### config.mk
export PLATFORM = ihp-sg13g2
export DESIGN_NAME = dmem_io_ctrl
export DESIGN_NICKNAME = d
export VERILOG_FILES = /design/src/rtl/dmem_io_ctrl.sv
export SDC_FILE = /design/constraint.sdc
export NUM_CORES = 2
export LEC_CHECK = 0
export BUFFER_PORTS_ARGS = -buffer_cell sg13g2_buf_2
export CORE_ASPECT_RATIO = 0.6
export CORE_MARGIN = 25
export CORE_UTILIZATION = 45
export CTS_BUF_LIST = sg13g2_buf_8
export CTS_CLUSTER_SIZE = 5
export DETAILED_ROUTE_END_ITERATION = 7
export PLACE_DENSITY = 0.74
export SLEW_MARGIN = 5
export SYNTH_ARGS = -nofsm -noshare
export SYNTH_HDL_FRONTEND = slang
export SYNTH_SLANG_ARGS = --single-unit
export TNS_END_PERCENT = 50
### constraint.sdc
create_clock -name clock -period 3.41 [get_ports clock]
set_clock_uncertainty 0.15 [all_clocks]
set_input_delay 1.023 -clock clock [delete_from_list [all_inputs] [get_ports clock]]
set_output_delay 1.023 -clock clock [all_outputs]
set_load 0.05 [all_outputs]
### src/rtl/dmem_io_ctrl.sv
// Data RAM plus memory-mapped I/O page for the LEGLite CPU data port:
// debounced switches with sticky rise flags, hex 7-segment digits and a cycle counter.
module dmem_io_ctrl #(
   parameter int DATA_W   = 16,
   parameter int ADDR_W   = 16,
   parameter int DEPTH    = 128,
   parameter int NUM_SW   = 2,
   parameter int NUM_DISP = 2,
   parameter int DEBOUNCE = 4,
   parameter logic [ADDR_W-9:0] IO_PAGE = 8'hFF
) (
   input  logic                  clock,
   input  logic                  reset,
   input  logic [ADDR_W-1:0]     draddr,
   input  logic [DATA_W-1:0]     dwdata,
   input  logic                  dwrite,
   input  logic                  dread,
   input  logic [NUM_SW-1:0]     io_sw,
   output logic [DATA_W-1:0]     drdata,
   output logic [7*NUM_DISP-1:0] io_display
);

   localparam int AW = $clog2(DEPTH);
   localparam int CW = (DEBOUNCE > 1) ? $clog2(DEBOUNCE) : 1;

   function automatic logic [6:0] hex7(input logic [3:0] v);
      logic [6:0] seg;
      case (v)
         4'h0: seg = 7'h3F;
         4'h1: seg = 7'h06;
         4'h2: seg = 7'h5B;
         4'h3: seg = 7'h4F;
         4'h4: seg = 7'h66;
         4'h5: seg = 7'h6D;
         4'h6: seg = 7'h7D;
         4'h7: seg = 7'h07;
         4'h8: seg = 7'h7F;
         4'h9: seg = 7'h6F;
         4'hA: seg = 7'h77;
         4'hB: seg = 7'h7C;
         4'hC: seg = 7'h39;
         4'hD: seg = 7'h5E;
         4'hE: seg = 7'h79;
         default: seg = 7'h71;
      endcase
      return seg;
   endfunction

   logic              is_io;
   logic [6:0]        io_word;
   logic [AW-1:0]     ram_idx;
   logic              wr_io;
   logic              wr_rise;
   logic              wr_cyc;
   logic              unused_addr0;

   // Byte address bit 0 never selects anything; offsets are compared as word indices.
   assign is_io        = (draddr[ADDR_W-1:8] == IO_PAGE);
   assign io_word      = draddr[7:1];
   assign ram_idx      = draddr[AW:1];
   assign wr_io        = dwrite & is_io;
   assign wr_rise      = wr_io & (io_word == 7'd1);
   assign wr_cyc       = wr_io & (io_word == 7'd2);
   assign unused_addr0 = draddr[0];

   logic [DATA_W-1:0] mem [DEPTH];

   always_ff @(posedge clock) begin
      if (dwrite && !is_io) mem[ram_idx] <= dwdata;
   end

   logic [NUM_SW-1:0] sync1;
   logic [NUM_SW-1:0] sync_s;
   logic [NUM_SW-1:0] deb;
   logic [NUM_SW-1:0] rise;
   logic [NUM_SW-1:0] accept;
   logic [NUM_SW-1:0] rise_set;
   logic [NUM_SW-1:0] rise_clr;
   logic [NUM_SW-1:0] rise_next;
   logic [CW-1:0]     cnt [NUM_SW];

   always_comb begin
      for (int i = 0; i < NUM_SW; i++) begin
         accept[i] = (sync_s[i] != deb[i]) && (cnt[i] == CW'(DEBOUNCE - 1));
      end
      rise_set  = accept & sync_s;
      rise_clr  = wr_rise ? dwdata[NUM_SW-1:0] : '0;
      // A rise accepted on the same edge as a W1C clear survives.
      rise_next = (rise & ~rise_clr) | rise_set;
   end

   always_ff @(posedge clock) begin
      if (reset) begin
         sync1  <= '0;
         sync_s <= '0;
         deb    <= '0;
         rise   <= '0;
         for (int i = 0; i < NUM_SW; i++) cnt[i] <= '0;
      end else begin
         sync1  <= io_sw;
         sync_s <= sync1;
         rise   <= rise_next;
         for (int i = 0; i < NUM_SW; i++) begin
            if (sync_s[i] == deb[i]) begin
               cnt[i] <= '0;
            end else if (accept[i]) begin
               deb[i] <= sync_s[i];
               cnt[i] <= '0;
            end else begin
               cnt[i] <= cnt[i] + CW'(1);
            end
         end
      end
   end

   logic [DATA_W-1:0] cyc;

   always_ff @(posedge clock) begin
      if (reset || wr_cyc) cyc <= '0;
      else                 cyc <= cyc + DATA_W'(1);
   end

   logic [3:0] disp      [NUM_DISP];
   logic [3:0] disp_next [NUM_DISP];

   always_comb begin
      for (int i = 0; i < NUM_DISP; i++) begin
         disp_next[i] = disp[i];
         if (wr_io && (io_word == 7'(8 + i))) disp_next[i] = dwdata[3:0];
      end
   end

   // Segments decode the next register value so a write shows on the same edge.
   always_ff @(posedge clock) begin
      if (reset) begin
         for (int i = 0; i < NUM_DISP; i++) begin
            disp[i]              <= '0;
            io_display[7*i +: 7] <= 7'h3F;
         end
      end else begin
         for (int i = 0; i < NUM_DISP; i++) begin
            disp[i]              <= disp_next[i];
            io_display[7*i +: 7] <= hex7(disp_next[i]);
         end
      end
   end

   logic [DATA_W-1:0] io_val;

   always_comb begin
      io_val = '0;
      case (io_word)
         7'd0:    io_val[NUM_SW-1:0] = deb;
         7'd1:    io_val[NUM_SW-1:0] = rise;
         7'd2:    io_val             = cyc;
         default: begin
            for (int i = 0; i < NUM_DISP; i++) begin
               if (io_word == 7'(8 + i)) io_val[3:0] = disp[i];
            end
         end
      endcase
      drdata = '0;
      if (dread) drdata = is_io ? io_val : mem[ram_idx];
   end

endmodule

==> flow_summary.yaml <==
grt:
  track_usage: 0.1068
  antenna_found_initial: 5
  grt_max_degree: 9
  grt_pass1_wl_mm: 579.5
  overflow: 0
  grt_pass1_vias: 69113
clock_network:
  cts_tree: "done"
  cts_buffers: 493
  cts_buffer_depth: 4
  clk_latency_ps: 540
  cts-root-buf: "buf_8"
  htreeDepth: 6
  cts.clk_slew.worst_paths_ps: 30
  cts_sinks: 2098
timing:
  rsz0062_at_grt: "true"
  setup_ws_ps: -689.8
  min_period_ps: 4100
  finalHoldViolCount: 0
  tightest_slew_ps: 508.1
  final.setup.tns_ps: -8897
  finalSetupViolCount: 16
  relSlewSlack: 0.7974
  fmax_mhz: 243.9
  finalCritPeriodShare: 1.202
  slew_violations: 0
  holdWs_ps: 117.8
  drv_fanout: 1
placed_design:
  port_buffers: 66
  dp_cells: 9772
  gp_congestion: 0.4892
  dp_hpwl_mm: 308.0
worst_setup_path:
  critPathMaxFanout: 8
  worstPathArrival_ps: 2930
  slowest_stage: "o21ai_1"
  cp_cell_sequence: "buf_16 -> buf_16 -> buf_8 -> buf_4 -> buf_2 -> mux2_1 -> nor2_1 -> nor4_2 -> buf_2 -> nor4_2 -> o21ai_1 -> nor4_2 -> nor3_2 -> buf_8"
  critPathKind: "in2out"
  slowest_delay_ps: 340
  start_kind: "input pin"
  cpMostUsedCell: "nor4_2"
  reg2reg_from: "cyc[1]"
  r2r_slack_ps: 1680
  rr_worst_depth: 8
  cp-end-kind: "output port"
  rr_endpoint: "cyc[15]"
  crit_required_ps: 2240
die:
  die_x_um: 867.8
  coreArea_sq_um: 398400
  die_h_um: 540.7
  num_io_pins: 68
  nWellTaps: 0
  initial_core_util: 0.4532
  rows: 129
  dieArea_sq_um: 469200
yosys:
  syn_inst: 6931
  avgSynthCellArea_sq_um: 26.05
  ys_types: 37
  ys.flop_type: "dfrbpq_1"
  ys_ff_latch: 2098
  synth_warnings: 1
  ys_seq_area_frac: 0.5692
  synthesis.area_sq_um: 180600
run_status:
  violations: "fanout limit, setup timing"
  status: "complete, but fails checks"
min_path:
  min_from: "sync1[0]"
  whs_path_depth: 1
  holdPathEnd: "sync_s[0]"
  hold_path.class: "reg2reg"
drt:
  routed_wl_mm: 403.4
  dr.pass1.iters: 5
  drc: 0
  vias: 62711
  viasPerCell: 6.073
  wl_per_cell_um: 39.06
  drt_iter0_markers: 3047
  drtAntennaViolNets: 0
final_layout:
  mostFrequentLayoutCells: "mux2_1 (2,274), dfrbpq_1 (2,098), tiehi (2,098), buf_8 (764), buf_1 (730)"
  fill_cells: 19603
  utilization: 0.5500
  nets: 10334
  final_common_cell: "mux2_1"
  multi_input_area_sq_um: 68990
  seq_area_sq_um: 102800
  syn2layout_area_growth_pct: 21.36
  fin_cells: 10327
  layout-drive-gt1-share: 0.1471
pwr:
  leakage_uw: 12.87
  power.density_nw_per_um2: 272.0
  peakVddDrop_mv: 5.882
flow_run:
  maxCapViolCount: 0
cells by family (layout without fill, tap and decap cells):
| family | Yosys count | count (layout) | synth area share |
|---|---|---|---|
| mux | 2675 | 2675 | 0.3114 |
| other cells | 1 | 2102 | 0.00004020 |
| flops | 2098 | 2098 | 0.5692 |
| compound gates | 502 | 502 | 0.02653 |
| buf+inv | 815 | 2110 | 0.05447 |
| xor+xnor | 21 | 21 | 0.001688 |
| simple gates | 819 | 819 | 0.03665 |
state kept, by name, summed over array words and instances, names as in the netlist:
| register | cells |
|---|---|
| disp | 8 |
| deb | 2 |
| io_display | 14 |
| mem | 2048 |
| cnt | 4 |
| sync1 | 2 |
| cyc | 16 |
| sync_s | 2 |
| rise | 2 |
worst max path at each step:
stage,slack (ps),startpoint,depth (start not counted),endpoint
final,-690,draddr[2],14,drdata[9]
after global routing,-800,draddr[2],14,drdata[9]
after CTS,-720,draddr[2],14,drdata[9]
after detailed placement,-1350,draddr[1],15,drdata[12]
after global placement,-1190,draddr[1],14,drdata[9]
after floorplan,-10,draddr[1],10,drdata[12]
layer usage:
metal / GRT usage / up-vias / wire, um
Metal5: 0.001293 / - / 1294
Metal4: 0.0005601 / 43 / 7073
Metal3: 0.2122 / 1112 / 215800
Metal2: 0.2117 / 29760 / 179300
Metal1: - / 31796 / -
layout make-up:
class                      count  share of cell area
clock buffer                 521             0.05608
multi-input combinational   4017              0.3148
tie                         2098             0.06949
antenna                        4          0.00009937
clock inverter                 1          0.00003312
timing repair buffer        1571             0.08998
sequential                  2098              0.4691
inverter                      17           0.0004223
metrics by stage:
| stage | power (uW) | setup WS, ps | instance area (sq um) |
|---|---|---|---|
| 6_report | 59600 | -689.8 | 219100 |
| 5_1_grt | 60920 | -803.0 | 219100 |
| 4_1_cts | 59340 | -717.2 | 218300 |
| 3_5_place_dp | 41130 | -1351 | 204100 |
| 3_3_place_gp | 40950 | -1189 | 204100 |
| 2_1_floorplan | 39600 | -12.20 | 196100 |
critical path, delay by kind of cell:
| kind | cells | cell delay, ps |
|---|---|---|
| compound gates | 1 | 340 |
| buf+inv | 7 | 770 |
| mux | 1 | 160 |
| simple gates | 5 | 620 |
power breakdown:
| part | switching, uW | total, uW | internal (uW) |
|---|---|---|---|
| registers | 710 | 36600 | 35900 |
| logic | 2050 | 4480 | 2430 |
| clock network | 7290 | 18500 | 11200 |
| total | 10100 | 59600 | 49500 |
Yosys cell counts (all sizes together), types with 16 or more instances:
cell / n / share of area
a21oi: 73 / 0.0037
a22oi: 99 / 0.0059
buf: 798 / 0.054
dfrbpq: 2098 / 0.57
inv: 17 / 0.00051
mux2: 2290 / 0.23
mux4: 385 / 0.081
nand2: 302 / 0.012
nand3: 16 / 0.00080
nor2: 310 / 0.013
nor3: 31 / 0.0017
nor4: 104 / 0.0063
o21ai: 317 / 0.016
what timing repair did:
item / in CTS / in global routing
resized for setup: 191 / 89
endpoints found under the setup margin: 16 / 16
setup buffers: 30 / 19
hold buffers: 0 / 0
gates cloned: 0 / 0
pin swaps: 62 / 60
Power figures use the tool's default switching activity.
